## src/rtl/charge_stat_encoder.sv

```systemverilog
`default_nettype none
// ============================================================================
// Module   : charge_stat_encoder
// Brief    : Drives the open-drain STAT line from charger condition:
//            pulled down while charging, released when off/done, blinking on fault.
// Revision : 1.0
// ============================================================================
module charge_stat_encoder #(
    parameter int BLINK_HALF = 16384,
    parameter int HOLD       = 328
) (
    input  logic       clk,
    input  logic       rst,
    input  logic       en,
    input  logic       charging,
    input  logic       done,
    input  logic       fault,
    input  logic       fault_clr,
    output logic       stat_pd,
    output logic [1:0] state,
    output logic [7:0] fault_events
);

    localparam int c_HOLD_W  = $clog2(HOLD + 1);
    localparam int c_BLINK_W = $clog2(BLINK_HALF);

    typedef enum logic [1:0] {
        ST_OFF    = 2'b00,
        ST_CHARGE = 2'b01,
        ST_DONE   = 2'b10,
        ST_FAULT  = 2'b11
    } state_t;

    logic                 r_s_en_q,   w_s_en_d;
    logic                 r_s_chg_q,  w_s_chg_d;
    logic                 r_s_done_q, w_s_done_d;
    logic                 r_s_flt_q,  w_s_flt_d;
    logic                 r_s_clr_q,  w_s_clr_d;
    logic                 r_flt_lat_q, w_flt_lat_d;
    state_t               r_cand_q,   w_cand_d;
    state_t               r_state_q,  w_state_d;
    logic [c_HOLD_W-1:0]  r_hold_cnt_q, w_hold_cnt_d;
    logic [c_BLINK_W-1:0] r_blink_cnt_q, w_blink_cnt_d;
    logic                 r_phase_q,  w_phase_d;
    logic                 r_stat_pd_q, w_stat_pd_d;
    logic [7:0]           r_fault_events_q, w_fault_events_d;
    logic [c_HOLD_W-1:0]  w_cnt_inc;

    always_comb begin
        w_s_en_d         = en;
        w_s_chg_d        = charging;
        w_s_done_d       = done;
        w_s_flt_d        = fault;
        w_s_clr_d        = fault_clr;
        w_flt_lat_d      = r_flt_lat_q;
        w_cand_d         = ST_OFF;
        w_state_d        = r_state_q;
        w_hold_cnt_d     = r_hold_cnt_q;
        w_blink_cnt_d    = '0;
        w_phase_d        = 1'b0;
        w_stat_pd_d      = 1'b0;
        w_fault_events_d = r_fault_events_q;
        w_cnt_inc        = '0;

        if (r_s_flt_q) begin
            w_flt_lat_d = 1'b1;
        end else if (r_s_clr_q) begin
            w_flt_lat_d = 1'b0;
        end

        // A fault seen this cycle counts immediately so FAULT is one edge behind sync.
        if (!r_s_en_q) begin
            w_cand_d = ST_OFF;
        end else if (r_flt_lat_q || r_s_flt_q) begin
            w_cand_d = ST_FAULT;
        end else if (r_s_chg_q) begin
            w_cand_d = ST_CHARGE;
        end else if (r_s_done_q) begin
            w_cand_d = ST_DONE;
        end

        if (w_cand_d != r_cand_q || r_hold_cnt_q == '0) begin
            w_cnt_inc = c_HOLD_W'(1);
        end else begin
            w_cnt_inc = r_hold_cnt_q + c_HOLD_W'(1);
        end

        if (!r_s_en_q || w_cand_d == ST_FAULT) begin
            w_state_d    = w_cand_d;
            w_hold_cnt_d = '0;
        end else if (w_cand_d == r_state_q) begin
            w_hold_cnt_d = '0;
        end else if (w_cnt_inc == c_HOLD_W'(HOLD)) begin
            w_state_d    = w_cand_d;
            w_hold_cnt_d = '0;
        end else begin
            w_hold_cnt_d = w_cnt_inc;
        end

        if (w_state_d == ST_FAULT) begin
            if (r_state_q != ST_FAULT) begin
                w_blink_cnt_d = '0;
                w_phase_d     = 1'b1;
                if (r_fault_events_q != 8'hFF) begin
                    w_fault_events_d = r_fault_events_q + 8'd1;
                end
            end else if (r_blink_cnt_q == c_BLINK_W'(BLINK_HALF - 1)) begin
                w_blink_cnt_d = '0;
                w_phase_d     = ~r_phase_q;
            end else begin
                w_blink_cnt_d = r_blink_cnt_q + c_BLINK_W'(1);
                w_phase_d     = r_phase_q;
            end
        end

        case (w_state_d)
            ST_CHARGE: w_stat_pd_d = 1'b1;
            ST_FAULT:  w_stat_pd_d = w_phase_d;
            default:   w_stat_pd_d = 1'b0;
        endcase
    end

    always_ff @(posedge clk) begin
        if (rst) begin
            r_s_en_q         <= 1'b0;
            r_s_chg_q        <= 1'b0;
            r_s_done_q       <= 1'b0;
            r_s_flt_q        <= 1'b0;
            r_s_clr_q        <= 1'b0;
            r_flt_lat_q      <= 1'b0;
            r_cand_q         <= ST_OFF;
            r_state_q        <= ST_OFF;
            r_hold_cnt_q     <= '0;
            r_blink_cnt_q    <= '0;
            r_phase_q        <= 1'b0;
            r_stat_pd_q      <= 1'b0;
            r_fault_events_q <= 8'd0;
        end else begin
            r_s_en_q         <= w_s_en_d;
            r_s_chg_q        <= w_s_chg_d;
            r_s_done_q       <= w_s_done_d;
            r_s_flt_q        <= w_s_flt_d;
            r_s_clr_q        <= w_s_clr_d;
            r_flt_lat_q      <= w_flt_lat_d;
            r_cand_q         <= w_cand_d;
            r_state_q        <= w_state_d;
            r_hold_cnt_q     <= w_hold_cnt_d;
            r_blink_cnt_q    <= w_blink_cnt_d;
            r_phase_q        <= w_phase_d;
            r_stat_pd_q      <= w_stat_pd_d;
            r_fault_events_q <= w_fault_events_d;
        end
    end

    assign stat_pd      = r_stat_pd_q;
    assign state        = r_state_q;
    assign fault_events = r_fault_events_q;

endmodule
`default_nettype wire

```

## config.mk

```make
export PLATFORM = ihp-sg13g2
export DESIGN_NAME = charge_stat_encoder
export DESIGN_NICKNAME = d
export VERILOG_FILES = /design/src/rtl/charge_stat_encoder.sv
export SDC_FILE = /design/constraint.sdc
export NUM_CORES = 1
export LEC_CHECK = 0
export ABC_AREA = 1
export BUFFER_PORTS_ARGS = -buffer_cell sg13g2_buf_1
export CORE_AREA = 24 24 110 121
export DETAILED_ROUTE_END_ITERATION = 10
export DIE_AREA = 0 0 134 145
export PLACE_DENSITY = 0.71
export SETUP_SLACK_MARGIN = 0.05
export SYNTH_ARGS = -nofsm -noshare
export SYNTH_HDL_FRONTEND = slang
export SYNTH_SLANG_ARGS = --single-unit
```

## constraint.sdc

```tcl
create_clock -name clk -period 4.1 [get_ports clk]
set_input_delay 0.205 -clock clk [delete_from_list [all_inputs] [get_ports clk]]
set_output_delay 0.205 -clock clk [all_outputs]
set_load 0.005 [all_outputs]
```

---- Word-level counts from Yosys, hierarchy flattened ----
Cells that the tools add are included.
storage, ports and cells
  register bits ........................... 43
  output and inout port bits .............. 11
  word-level logic and storage cells ...... 50
operators by class
  add/sub/neg operators ................... 3
  equal/unequal tests ..................... 9
  muxes and demuxes ....................... 14
  bitwise operators ....................... 2
  reductions and logical operators ........ 9
operators by type and width
  cell                   count
  $add 14x1->14 const B  1
  $eq 14x14->1 const B   1
  $mux 2                 7
  $add 9x1->9 const B    1
  $eq 9x9->1 const B     1
  $logic_not 9->1        1
  $mux 9                 1
  $add 8x1->8 const B    1
  $ne 8x8->1 const B     1
  $reduce_or 4->1        2
  $mux 1                 5
  $eq 2x2->1 const B     2
  $logic_or 1x1->1       3
  $reduce_and 3->1       1
  $eq 2x1->1 const B     1
  $eq 2x2->1             1
  $ne 2x2->1             1
  $ne 2x2->1 const B     1
  $not 1->1              2
  $pmux 1 s2             1
  $reduce_bool 2->1      1
  $logic_not 1->1        1

---- Depth between registers and ports, before layout ----
Gate-level depths: netlist (run 1).
  word-level depth ........................ 14
  mapped depth ............................ 17
  mapped depth without buffers ............ 17

---- Least setup slack after synthesis (run 1) ----
Ideal clock, no wire load.
  kind .................................... flip-flop to flip-flop
  start ................................... reg r_hold_cnt_q[0]
  end ..................................... reg r_blink_cnt_q[10]
  setup time .............................. 0.125 ns
  data arrival time ....................... 1.471 ns
  slack ................................... 2.504 ns
  cell stages (with the launch flop) ...... 16
  path buffers ............................ 1
  clock period less this slack ............ 1.596 ns
  path through ............................ dfrbpq_1 nand2_2 nor2b_2 nand3_1 nor2_2 nand3_1 nand2_1 nand2_2 nor2b_2 nand2_1 nand2_1 nand2_2 nor2_2 nand3_1 buf_8 nor3_2
on the way
  longest elaborated chain between the ends .. 10
  elaborated cells between the ends (all ways) .. 11
  those cells by class .................... 1 x add/sub; 2 x eq/ne; 4 x mux; 1 x bitwise; 3 x reduce/logical
RTL lines
  item                                                                 line  RTL
  from (decl)                                                          42    logic [c_HOLD_W-1:0] r_hold_cnt_q, w_hold_cnt_d;
  from (signal assigned)                                               147   r_hold_cnt_q <= w_hold_cnt_d;
  parallel branches: the longest is 2 deep, another holds $add 9x1->9  -
  $mux 9 (*)                                                           82    if (w_cand_d != r_cand_q || r_hold_cnt_q == '0) begin
  $eq 9x9->1 (*)                                                       93    end else if (w_cnt_inc == c_HOLD_W'(HOLD)) begin
  $mux 2 (*)                                                           93
  $mux 2 (*)                                                           91    end else if (w_cand_d == r_state_q) begin
  $mux 2 (*)                                                           88    if (!r_s_en_q || w_cand_d == ST_FAULT) begin
  $eq 2x2->1 (*)                                                       100   if (w_state_d == ST_FAULT) begin
  $not 1->1 (no source line) (*)                                       -
  $reduce_or 4->1 (no source line) (*)                                 -
  to (signal assigned)                                                 148   r_blink_cnt_q <= w_blink_cnt_d;
  to (decl)                                                            43    logic [c_BLINK_W-1:0] r_blink_cnt_q, w_blink_cnt_d;
Every way passes the cells marked *.
A chain may end at the register's enable or synchronous reset.

---- Worst setup path in the final report (run 1) ----
  start ................................... reg r_hold_cnt_q[0]
  end ..................................... reg r_blink_cnt_q[9]
Same word-level chain as after synthesis.

==> impl_results.rst, run 1 <==
.. list-table::
   :header-rows: 1

   * - Metric
     - Value
   * - Pins Over Slew Limit
     - 0
   * - Sequential element share of the synthesized area
     - about 53%
   * - Mapped Avg Cell Area
     - 15.3 um2
   * - Relative slew slack
     - 87.4%
   * - Max-cap violations
     - 0
   * - Later-pin clock latency in the skew report
     - between 0.2 and 0.25 ns
   * - Total via count after detailed routing
     - 1654
   * - Proportion of synthesized area in mux cells
     - 0%
   * - Leakage power of the design
     - ~240 nW
   * - Sort of element at the end of the critical path
     - flip-flop
   * - Post-Route Skew
     - 0.00530 ns
   * - Result of the run
     - finished clean
   * - Cell Area, Synth
     - 3960 um2
   * - Maximum clock frequency
     - 0.467 GHz
   * - Xor/xnor cell area share of the yosys netlist
     - 2.20%
   * - Cell area power density
     - 171 nW/um2
   * - Clock root buffer master
     - sg13g2_buf_4
   * - Number of H-tree levels
     - 3
   * - Tap Cells
     - 0
   * - Largest family of logic cells by synthesized area
     - simple AND/OR/NAND/NOR gates
   * - Total wire length after detailed routing
     - 5.44 mm
   * - Avg Vias per Cell
     - 5.00
   * - Proportion of layout cells with a drive suffix above 1
     - 10.6%
   * - Iteration-0 DRC Markers
     - 80
   * - Residual overflow from global routing
     - 0
   * - Area Overhead vs Synth
     - 14.2%
   * - Amount of wire on Metal4 after detailed routing
     - 129 um
   * - Highest net fanout along the worst path
     - 8
   * - Count of yosys warnings during synthesis
     - 1
   * - Total of cells resized after clock tree synthesis
     - 0
   * - Final hold vios
     - 0
   * - Overall die width
     - 134 um
   * - Startpoint type of the worst setup path
     - flip-flop
   * - Most frequent cells in the layout
     - sg13g2_dfrbpq_1 (43), sg13g2_tiehi (43), sg13g2_nor2_1 (40)
   * - Count of endpoints failing setup in the final report
     - 0
   * - Number of antenna violations at the first check in global routing
     - 0
   * - Die Footprint
     - 19400 um2
   * - Compound-cell area share of the yosys netlist
     - 3.80%
   * - Worst hold slack
     - 0.117 ns
   * - Post-synthesis register bit count
     - 43
   * - Top layer in use
     - Metal4
   * - CTS tree
     - built
   * - Largest net degree at the start of global routing
     - 9
   * - # Post-CTS Setup Buffers
     - 0
   * - Mapped Cells
     - 259
   * - Simple-gate portion of the synthesized area
     - 35.3%
   * - Length of routed wiring on Metal2
     - 2.81 mm
   * - Via count of the first global-routing pass
     - around 1700
   * - Detailed Routing Iterations Pass 1
     - 4
   * - Final antenna diode count
     - 0
   * - Signal arrival time at the worst endpoint
     - 2.23 ns
   * - CTS buffer count
     - 9
   * - Pin slew with the least headroom to its limit
     - between 0.3 and 0.4 ns
   * - Clock Pin Slew Worst Setup and Hold Paths
     - 0.05 ns
   * - CTS hold repair buffers
     - 0
   * - Worst Path Class, Setup
     - reg2reg
   * - Final Power
     - between 0.7 and 0.8 mW
   * - CP Data Required Time
     - 4.20 ns
   * - Portion of the clock cycle consumed by the worst path in the final layout
     - 52.2%
   * - Routed WL per cell
     - 16.4 um
   * - Hold Crit Class
     - in2reg
   * - Floorplan row count
     - 25
   * - Overall fraction of global-route tracks in use
     - between 4 and 5%
   * - Wire length of the first global-routing pass
     - 9.46 mm
   * - RSZ-0062 raised after global routing
     - no
   * - Weighted congestion reported at the end of routability-driven placement
     - 0.487
   * - Num Clock Sinks
     - 43
   * - Max VDD drop
     - between 1.5 and 2 mV
   * - Number of buffers inserted by port buffering
     - 17
   * - HPWL reported at the end of detailed placement
     - about 4.3 mm
   * - Final total negative setup slack
     - 0 ns
   * - Metal3 Routed Length
     - 2.50 mm
   * - Leading register cell type out of synthesis
     - sg13g2_dfrbpq_1
   * - Remaining antenna violation count
     - 0
   * - Count of boundary I/O pins
     - 18
   * - Effective utilization at floorplan
     - 48.8%
   * - DRC violation count after routing
     - 0
   * - Minimum period implied by the final worst setup slack
     - roughly 2.1 ns
   * - Nets
     - 335
   * - Vertical die dimension
     - roughly 150 um
   * - Pins over their fanout limit
     - 0
   * - Deepest clock path buffer count
     - 2
   * - Count of unique library cells instantiated by Yosys
     - 23
   * - Placeable core area
     - 8120 um2
## cells in the mapped netlist (2+ instances only)
master	count	area [um2]
sg13g2_dfrbpq_1	43	2110
sg13g2_nor2_1	40	290
sg13g2_nand2_1	37	269
sg13g2_inv_1	31	169
sg13g2_nand3_1	25	227
sg13g2_nor2b_1	15	136
sg13g2_a21oi_1	13	118
sg13g2_nor3_1	13	118
sg13g2_nand2_2	8	87.1
sg13g2_nor3_2	7	114
sg13g2_nor2b_2	6	76.2
sg13g2_buf_1	3	21.8
sg13g2_nor2_2	3	32.7
sg13g2_xnor2_1	3	43.5
sg13g2_xor2_1	3	43.5
sg13g2_o21ai_1	2	18.1
## cell families (layout without fill, tap and decap cells)
kind of cell	count (synthesis)	in the layout
xor+xnor	6	6
simple gates	158	158
other cells	1	43
compound gates	16	16
buf+inv	35	65
flops	43	43
## per-stage QoR
step                worst slack, ns  instance area (um2)  instances  util, %
floorplan                      2.50                 4270        301        -
global placement               1.96                 4370        317     53.8
detailed placement             1.97                 4370        317     53.8
CTS                            1.93                 4530        331     55.7
global route                   1.61                 4530        331     55.7
finish                         1.96                 4530        331     55.7
## flip-flops by register name (all words and copies together), names as in the netlist, 2 cells and up
name / cells
fault_events: 8
r_blink_cnt_q: 14
r_cand_q: 2
r_hold_cnt_q: 9
state: 2
## where the power goes
group	internal, mW	switching, mW	total, mW
sequential	0.572	0.00249	0.575
combinational	0.00892	0.0161	0.0251
clock	0.0842	0.0905	0.175
## critical path, cell delays in order, from the launching register on
cell and delay, ns:
sg13g2_dfrbpq_1 0.23, sg13g2_nand2_2 0.10, sg13g2_nor2b_2 0.07, sg13g2_nand3_1 0.14
sg13g2_nor3_1 0.24, sg13g2_nor2_1 0.12, sg13g2_nor2b_1 0.10, sg13g2_nand3_1 0.05
sg13g2_nand2_2 0.06, sg13g2_nand2_1 0.05, sg13g2_nand2b_2 0.07, sg13g2_nor2_2 0.14
sg13g2_nand3_1 0.31, sg13g2_buf_1 0.24, sg13g2_nor3_2 0.09
## per-layer routing
metal,track usage [%],up-vias
Metal4,0,0
Metal1,-,949
Metal3,6.98,21
Metal2,10.5,684
Metal5,0,-
## final timing paths
| check | cells after the start | endpoint | from | slack [ns] |
|---|---|---|---|---|
| min reg2reg | 1 | r_blink_cnt_q[0]$_SDFF_PP0_ | r_blink_cnt_q[0]$_SDFF_PP0_ | 0.28 |
| max | 14 | r_blink_cnt_q[9]$_SDFF_PP0_ | r_hold_cnt_q[0]$_SDFF_PP0_ | 1.96 |
| min | 2 | r_s_chg_q$_SDFF_PP0_ | charging | 0.12 |
| max reg2reg | 14 | r_blink_cnt_q[9]$_SDFF_PP0_ | r_hold_cnt_q[0]$_SDFF_PP0_ | 1.96 |
## cell type report
type	instances	area [um2]
clock buffer	9	131
inverter	31	169
fill	477	3590
clock inverter	5	27.2
timing repair buffer	20	145
multi-input combinational	180	1630
tie	43	312
sequential	43	2110
(Power assumes the default switching activity.)
==> inputs of run 2 (changes only) <==
==> constraint.sdc (replaced) <==
create_clock -name clk -period 2.2 [get_ports clk]
set_input_delay 0.11 -clock clk [delete_from_list [all_inputs] [get_ports clk]]
set_output_delay 0.11 -clock clk [all_outputs]
set_load 0.005 [all_outputs]
==> impl_results.rst, run 2 (synthesis gave the netlist of run 1 again) <==
.. list-table::
   :header-rows: 1

   * - Metric
     - Value
   * - CTS tree
     - built (unchanged)
   * - Number of antenna violations at the first check in global routing
     - 0 (unchanged)
   * - Residual overflow from global routing
     - 0 (unchanged)
   * - Pins over their fanout limit
     - 0 (unchanged)
   * - Setup slack after layout
     - 0.315 ns (was 1.96 ns)
   * - Relative slew slack
     - 89.1% (was 87.4%)
   * - Floorplan row count
     - 25 (unchanged)
   * - Proportion of layout cells with a drive suffix above 1
     - 11.0% (was 10.6%)
   * - Detailed Routing Iterations Pass 1
     - 4 (unchanged)
   * - Most frequent cells in the layout
     - sg13g2_dfrbpq_1 (43), sg13g2_tiehi (43), sg13g2_nor2_1 (40) (unchanged)
   * - Final total negative setup slack
     - 0 ns (unchanged)
   * - Pre-CTS setup slack
     - 0.183 ns (was 1.97 ns)
   * - Remaining antenna violation count
     - 0 (unchanged)
   * - Max-cap violations
     - 0 (unchanged)
   * - Iteration-0 DRC Markers
     - 114 (was 80)
   * - Tap Cells
     - 0 (unchanged)
   * - Hold Crit Class
     - in2reg (unchanged)
   * - Num Clock Sinks
     - 43 (unchanged)
   * - Post-route non-filler standard cell count
     - 337 (was 331)
   * - Overall fraction of global-route tracks in use
     - 4.22% (was 4.28%)
   * - Via count of the first global-routing pass
     - 1743 (was 1748)
   * - Total via count after detailed routing
     - 1663 (was 1654)
   * - Total of cells resized after clock tree synthesis
     - 0 (unchanged)
   * - Clock Pin Slew Worst Setup and Hold Paths
     - 0.04 ns (was 0.05 ns)
   * - Overall die width
     - 134 um (unchanged)
   * - Deepest clock path buffer count
     - 2 (unchanged)
   * - Minimum period implied by the final worst setup slack
     - 1.88 ns (was 2.14 ns)
   * - Count of boundary I/O pins
     - 18 (unchanged)
   * - Largest net degree at the start of global routing
     - 9 (unchanged)
   * - Pin slew with the least headroom to its limit
     - 0.274 ns (was 0.315 ns)
   * - Cell area power density
     - 316 nW/um2 (was 171 nW/um2)
   * - Vertical die dimension
     - 145 um (unchanged)
   * - Pins Over Slew Limit
     - 0 (unchanged)
   * - Portion of the clock cycle consumed by the worst path in the final layout
     - 85.7% (was 52.2%)
   * - Amount of wire on Metal4 after detailed routing
     - 46 um (was 129 um)
   * - Post-Route Skew
     - 0.00426 ns (was 0.00530 ns)
   * - Final hold vios
     - 0 (unchanged)
   * - Max VDD drop
     - 2.39 mV (was 1.91 mV)
   * - Number of H-tree levels
     - 3 (unchanged)
   * - Wire length of the first global-routing pass
     - 9.29 mm (was 9.46 mm)
   * - Die Footprint
     - 19400 um2 (unchanged)
   * - Flip-flop count of the largest register after layout
     - 14 (unchanged)
   * - Highest net fanout along the worst path
     - 8 (unchanged)
   * - Maximum clock frequency
     - 0.531 GHz (was 0.467 GHz)
   * - Clock root buffer master
     - sg13g2_buf_4 (unchanged)
   * - Length of routed wiring on Metal2
     - 2.89 mm (was 2.81 mm)
   * - RSZ-0062 raised after global routing
     - no (unchanged)
   * - Top layer in use
     - Metal4 (unchanged)
   * - Register with the most flip-flops
     - r_blink_cnt_q (unchanged)
   * - Weighted congestion reported at the end of routability-driven placement
     - 0.487 (about the same)
   * - Routed WL per cell
     - 16.3 um (was 16.4 um)
   * - Sort of element at the end of the critical path
     - flip-flop (unchanged)
   * - Worst Path Class, Setup
     - reg2reg (unchanged)
   * - HPWL reported at the end of detailed placement
     - 4.24 mm (was 4.32 mm)
   * - Area Overhead vs Synth
     - 15.9% (was 14.2%)
   * - Count of endpoints failing setup in the final report
     - 0 (unchanged)
   * - Final core occ
     - 56.6% (was 55.7%)
   * - Effective utilization at floorplan
     - 48.8% (unchanged)
   * - Result of the run
     - finished clean (unchanged)
   * - Startpoint type of the worst setup path
     - flip-flop (unchanged)
   * - Nets
     - 341 (was 335)
   * - Total wire length after detailed routing
     - 5.49 mm (was 5.44 mm)
   * - DRC violation count after routing
     - 0 (unchanged)
   * - Placeable core area
     - 8120 um2 (unchanged)
   * - CTS buffer count
     - 9 (unchanged)
   * - Later-pin clock latency in the skew report
     - 0.23 ns (about the same)
   * - CP Data Required Time
     - 2.30 ns (was 4.20 ns)
   * - Avg Vias per Cell
     - 4.93 (was 5.00)
   * - Final antenna diode count
     - 0 (unchanged)
   * - Signal arrival time at the worst endpoint
     - 1.99 ns (was 2.23 ns)
   * - Number of placed cells counting well taps
     - 318 (was 317)
   * - Leakage power of the design
     - 231 nW (was 235 nW)
   * - Number of buffers inserted by port buffering
     - 17 (unchanged)
   * - Metal3 Routed Length
     - 2.56 mm (was 2.50 mm)
-- run 2: timing repair --
item                                    4_1_cts  5_1_grt
hold buffers                                  0        1
hold endpoints to repair                      0        1
setup buffers                                 0        4
endpoints found under the setup margin        0       14
-- run 2: routing by layer --
metal   vias to the layer above  global-route usage [%]
Metal5                        -                       0
Metal4                        0                       0
Metal3                       10                    7.10
Metal2                      683                    10.0
Metal1                      970                       -
-- run 2: cell type report --
| class | count | area, um2 |
|---|---|---|
| Tie cell | 43 | 312 |
| Timing Repair Buffer | 26 | 212 |
| Sequential cell | 43 | 2110 |
| Multi-Input combinational cell | 180 | 1630 |
| Clock buffer | 9 | 131 |
| Fill cell | 470 | 3530 |
| Clock inverter | 5 | 27.2 |
| Inverter | 31 | 169 |
-- run 2: where the power goes --
part / switching, mW / internal [mW] / total (mW)
Clock: 0.176 / 0.157 / 0.333
Combinational: 0.0308 / 0.0176 / 0.0484
Sequential: 0.00467 / 1.07 / 1.07
Total: 0.211 / 1.24 / 1.45
-- run 2: stage by stage --
step | area, um2 | hold slack [ns] | power (mW)
6_report | 4590 | 0.0204 | 1.45
3_3_place_gp | 4380 | 0.257 | 1.13
2_1_floorplan | 4270 | 0.169 | 1.12
5_1_grt | 4590 | 0.0000136 | 1.51
3_5_place_dp | 4380 | 0.260 | 1.13
4_1_cts | 4540 | 0.00782 | 1.46
-- run 2: path summary, 6_finish.rpt --
kind / from / end / slack (ns) / cells after the start
setup / recovery: r_hold_cnt_q[0]$_SDFF_PP0_ / fault_events[5]$_SDFFE_PP0P_ / 0.32 / 15
hold / removal: en / r_s_en_q$_SDFF_PP0_ / 0.02 / 2
setup reg to reg: r_hold_cnt_q[0]$_SDFF_PP0_ / fault_events[5]$_SDFFE_PP0P_ / 0.32 / 15
hold reg to reg: r_blink_cnt_q[0]$_SDFF_PP0_ / r_blink_cnt_q[0]$_SDFF_PP0_ / 0.27 / 1
-- run 2: worst max-delay path: stages (launching register included) --
cell	delay, ns
sg13g2_dfrbpq_1	0.22
sg13g2_nand2_2	0.11
sg13g2_nor2b_2	0.07
sg13g2_nand3_1	0.14
sg13g2_nor3_1	0.23
sg13g2_nor2_1	0.12
sg13g2_nor2b_1	0.09
sg13g2_nand3_1	0.04
sg13g2_nand2_2	0.06
sg13g2_nand2_1	0.05
sg13g2_nand2b_2	0.07
sg13g2_nor2_2	0.12
sg13g2_buf_1	0.19
sg13g2_nand2_1	0.10
sg13g2_nand2_1	0.05
sg13g2_nor2b_1	0.10
==> inputs of run 3 (changes only) <==
--- a/config.mk
+++ b/config.mk
@@ -8,6 +8,7 @@
 export ABC_AREA = 1
 export BUFFER_PORTS_ARGS = -buffer_cell sg13g2_buf_1
 export CORE_AREA = 24 24 110 121
+export CTS_CLUSTER_SIZE = 5
 export DETAILED_ROUTE_END_ITERATION = 10
 export DIE_AREA = 0 0 134 145
 export PLACE_DENSITY = 0.71
@@ -15,3 +16,4 @@
 export SYNTH_ARGS = -nofsm -noshare
 export SYNTH_HDL_FRONTEND = slang
 export SYNTH_SLANG_ARGS = --single-unit
+export TNS_END_PERCENT = 30
==> constraint.sdc (replaced) <==
create_clock -name clk -period 1.8 [get_ports clk]
set_input_delay 0.09 -clock clk [delete_from_list [all_inputs] [get_ports clk]]
set_output_delay 0.09 -clock clk [all_outputs]
set_load 0.005 [all_outputs]
==> impl_results.rst, run 3 (synthesis gave the netlist of run 1 again) <==
.. list-table::
   :header-rows: 1

   * - Metric
     - Value
   * - Weighted congestion reported at the end of routability-driven placement
     - 0.487 (about the same)
   * - Register with the most flip-flops
     - r_blink_cnt_q (unchanged)
   * - Remaining antenna violation count
     - 0 (unchanged)
   * - Startpoint type of the worst setup path
     - flip-flop (unchanged)
   * - Leakage power of the design
     - 217 nW (was 231 nW)
   * - Critical R2R Capture
     - r_blink_cnt_q[2]$_SDFF_PP0_ (was fault_events[5]$_SDFFE_PP0P_)
   * - Nets
     - 369 (was 341)
   * - Total via count after detailed routing
     - 1801 (was 1663)
   * - Via count of the first global-routing pass
     - 1725 (was 1743)
   * - CP bufs+invs
     - 2 (was 1)
   * - Clock root buffer master
     - sg13g2_buf_4 (unchanged)
   * - Worst Hold Depth
     - 2 (unchanged)
   * - Largest net degree at the start of global routing
     - 9 (unchanged)
   * - Number of antenna violations at the first check in global routing
     - 0 (unchanged)
   * - Worst Path Class, Setup
     - reg2reg (unchanged)
   * - Placeable core area
     - 8120 um2 (unchanged)
   * - HPWL reported at the end of detailed placement
     - 4.37 mm (was 4.24 mm)
   * - Later-pin clock latency in the skew report
     - 0.23 ns (about the same)
   * - Num Clock Sinks
     - 43 (unchanged)
   * - Number of H-tree levels
     - 3 (unchanged)
   * - Filler cells
     - 449 (was 470)
   * - Pins Over Slew Limit
     - 0 (unchanged)
   * - Tap Cells
     - 0 (unchanged)
   * - Count of endpoints failing setup in the final report
     - 0 (unchanged)
   * - CTS buffer count
     - 9 (unchanged)
   * - Maximum clock frequency
     - 0.567 GHz (was 0.531 GHz)
   * - Relative slew slack
     - 87.9% (was 89.1%)
   * - Register-to-register path setup slack
     - 0.04 ns (was 0.32 ns)
   * - Hold Crit Class
     - in2reg (unchanged)
   * - Flip-flop count of the largest register after layout
     - 14 (unchanged)
   * - Final hold vios
     - 0 (unchanged)
   * - CP max stage delay
     - 0.20 ns (was 0.23 ns)
   * - Overall die width
     - 134 um (unchanged)
   * - RSZ-0062 raised after global routing
     - yes (was no)
   * - Deepest clock path buffer count
     - 2 (unchanged)
   * - Detailed Routing Iterations Pass 1
     - 4 (unchanged)
   * - Proportion of layout cells with a drive suffix above 1
     - 15.9% (was 11.0%)
   * - Residual overflow from global routing
     - 0 (unchanged)
   * - Cell area power density
     - 361 nW/um2 (was 316 nW/um2)
   * - Signal arrival time at the worst endpoint
     - 1.86 ns (was 1.99 ns)
   * - Die Footprint
     - 19400 um2 (unchanged)
   * - Final antenna diode count
     - 0 (unchanged)
   * - Total wire length after detailed routing
     - 6.18 mm (was 5.49 mm)
   * - Minimum period implied by the final worst setup slack
     - 1.76 ns (was 1.88 ns)
   * - Vertical die dimension
     - 145 um (unchanged)
   * - Amount of wire on Metal4 after detailed routing
     - 126 um (was 46 um)
   * - Final core occ
     - 60.9% (was 56.6%)
   * - Iteration-0 DRC Markers
     - 147 (was 114)
   * - Highest net fanout along the worst path
     - 4 (was 8)
   * - Clock Pin Slew Worst Setup and Hold Paths
     - 0.05 ns (was 0.04 ns)
   * - CP Data Required Time
     - 1.90 ns (was 2.30 ns)
   * - Max VDD drop
     - 5.69 mV (was 2.39 mV)
   * - Result of the run
     - finished clean (unchanged)
   * - Number of buffers inserted by port buffering
     - 17 (unchanged)
   * - Length of routed wiring on Metal2
     - 3.34 mm (was 2.89 mm)
   * - Count of boundary I/O pins
     - 18 (unchanged)
   * - Area Overhead vs Synth
     - 24.9% (was 15.9%)
   * - Pin slew with the least headroom to its limit
     - 0.304 ns (was 0.274 ns)
   * - Most frequent cells in the layout
     - sg13g2_tiehi (43), sg13g2_buf_1 (43), sg13g2_nor2_1 (40), sg13g2_dfrbpq_1 (40), sg13g2_inv_1 (35) (was sg13g2_dfrbpq_1 (43), sg13g2_tiehi (43), sg13g2_nor2_1 (40))
   * - Sort of element at the end of the critical path
     - flip-flop (unchanged)
   * - Post-Route Skew
     - 0.00631 ns (was 0.00426 ns)
   * - Wire length of the first global-routing pass
     - 9.81 mm (was 9.29 mm)
   * - Post-route standard cell area excluding fillers
     - 4950 um2 (was 4590 um2)
   * - Length in cells of the worst reg-to-reg path
     - 15 (unchanged)
   * - Worst Hold Endpoint
     - fault_events[7]$_SDFFE_PP0P_ (was r_s_en_q$_SDFF_PP0_)
   * - Min-Delay Startpoint
     - rst (was en)
   * - Pins over their fanout limit
     - 0 (unchanged)
   * - Effective utilization at floorplan
     - 48.8% (unchanged)
   * - Overall fraction of global-route tracks in use
     - 4.46% (was 4.22%)
   * - DRC violation count after routing
     - 0 (unchanged)
   * - Max-cap violations
     - 0 (unchanged)
   * - Cell repeated most along the worst path
     - sg13g2_nand3_1 (was sg13g2_nand2_1)
   * - Slowest stage cell, crit path
     - sg13g2_dfrbpq_2 (was sg13g2_nor3_1)
   * - Final Power
     - 1.79 mW (was 1.45 mW)
   * - Instance area after placement
     - 4430 um2 (was 4380 um2)
   * - Metal3 Routed Length
     - 2.71 mm (was 2.56 mm)
   * - CTS tree
     - built (unchanged)
   * - Portion of the clock cycle consumed by the worst path in the final layout
     - 98.0% (was 85.7%)
   * - Cells along the critical path
     - nand2_2 > nor2b_2 > nand3_1 > nor2_2 > nand3_1 > nand2_1 > nand2_2 > nor2b_2 > a21oi_2 > nand2b_2 > nor2_2 > nand3_1 > buf_4 > buf_2 > nor3_1 (was nand2_2 > nor2b_2 > nand3_1 > nor3_1 > nor2_1 > nor2b_1 > nand3_1 > nand2_2 > nand2_1 > nand2b_2 > nor2_2 > buf_1 > nand2_1 > nand2_1 > nor2b_1)
   * - Floorplan row count
     - 25 (unchanged)
   * - Routed WL per cell
     - 16.9 um (was 16.3 um)
   * - Avg Vias per Cell
     - 4.93 (about the same)
   * - Beginning of the worst register-to-register path
     - r_hold_cnt_q[0]$_SDFF_PP0_ (unchanged)
   * - Family of cells with the greatest summed delay on the critical path
     - simple AND/OR/NAND/NOR gates (unchanged)
[run 3: how the worst max path moves through the flow]
stage	start	endpoint	slack, ns	depth (start not counted)
2_1_floorplan	r_hold_cnt_q[0]$_SDFF_PP0_	r_blink_cnt_q[10]$_SDFF_PP0_	0.20	15
3_3_place_gp	r_hold_cnt_q[0]$_SDFF_PP0_	fault_events[2]$_SDFFE_PP0P_	0.04	16
3_5_place_dp	r_hold_cnt_q[0]$_SDFF_PP0_	fault_events[2]$_SDFFE_PP0P_	-0.006	16
4_1_cts	r_hold_cnt_q[0]$_SDFF_PP0_	fault_events[2]$_SDFFE_PP0P_	0.05	16
5_1_grt	r_hold_cnt_q[2]$_SDFF_PP0_	r_blink_cnt_q[2]$_SDFF_PP0_	-0.13	14
6_report	r_hold_cnt_q[0]$_SDFF_PP0_	r_blink_cnt_q[2]$_SDFF_PP0_	0.04	15
[run 3: timing repair]
item | in CTS | in global routing
setup buffers | 4 | 17
resized for setup | 3 | 22
hold buffers | 5 | 0
pin swaps | 0 | 8
endpoints found under the hold margin | 5 | 0
setup endpoints to repair | 16 | 27
[run 3: power breakdown]
group          switching, mW  internal [mW]
Combinational         0.0404         0.0304
Sequential           0.00565           1.30
Clock                  0.214          0.192
Total                  0.260           1.53
[run 3: final cells by class]
class	count	area [um2]	share of cell area [%]
Clock buffer	9	131	2.64
Clock inverter	5	27.2	0.550
Inverter	31	171	3.45
Multi-Input combinational cell	180	1700	34.3
Sequential cell	43	2110	42.7
Tie cell	43	312	6.31
Timing Repair Buffer	54	497	10.0
[run 3: metrics by stage]
stage	hold slack (ns)	setup WS (ns)	TNS, ns	cells
global placement	0.238	0.0409	0	325
CTS	0.0907	0.0498	0	348
global route	0.0943	-0.127	-2.10	365
floorplan	0.149	0.204	0	301
finish	0.0910	0.0359	0	365
detailed placement	0.239	-0.00575	-0.00575	325
[run 3: routing by layer]
| metal | share of wire (%) | vias to the layer above | track usage (%) |
|---|---|---|---|
| Metal4 | 2.0 | 0 | 0 |
| Metal5 | 0 | - | 0 |
| Metal3 | 44 | 24 | 7.27 |
| Metal1 | - | 1018 | - |
| Metal2 | 54 | 759 | 10.9 |
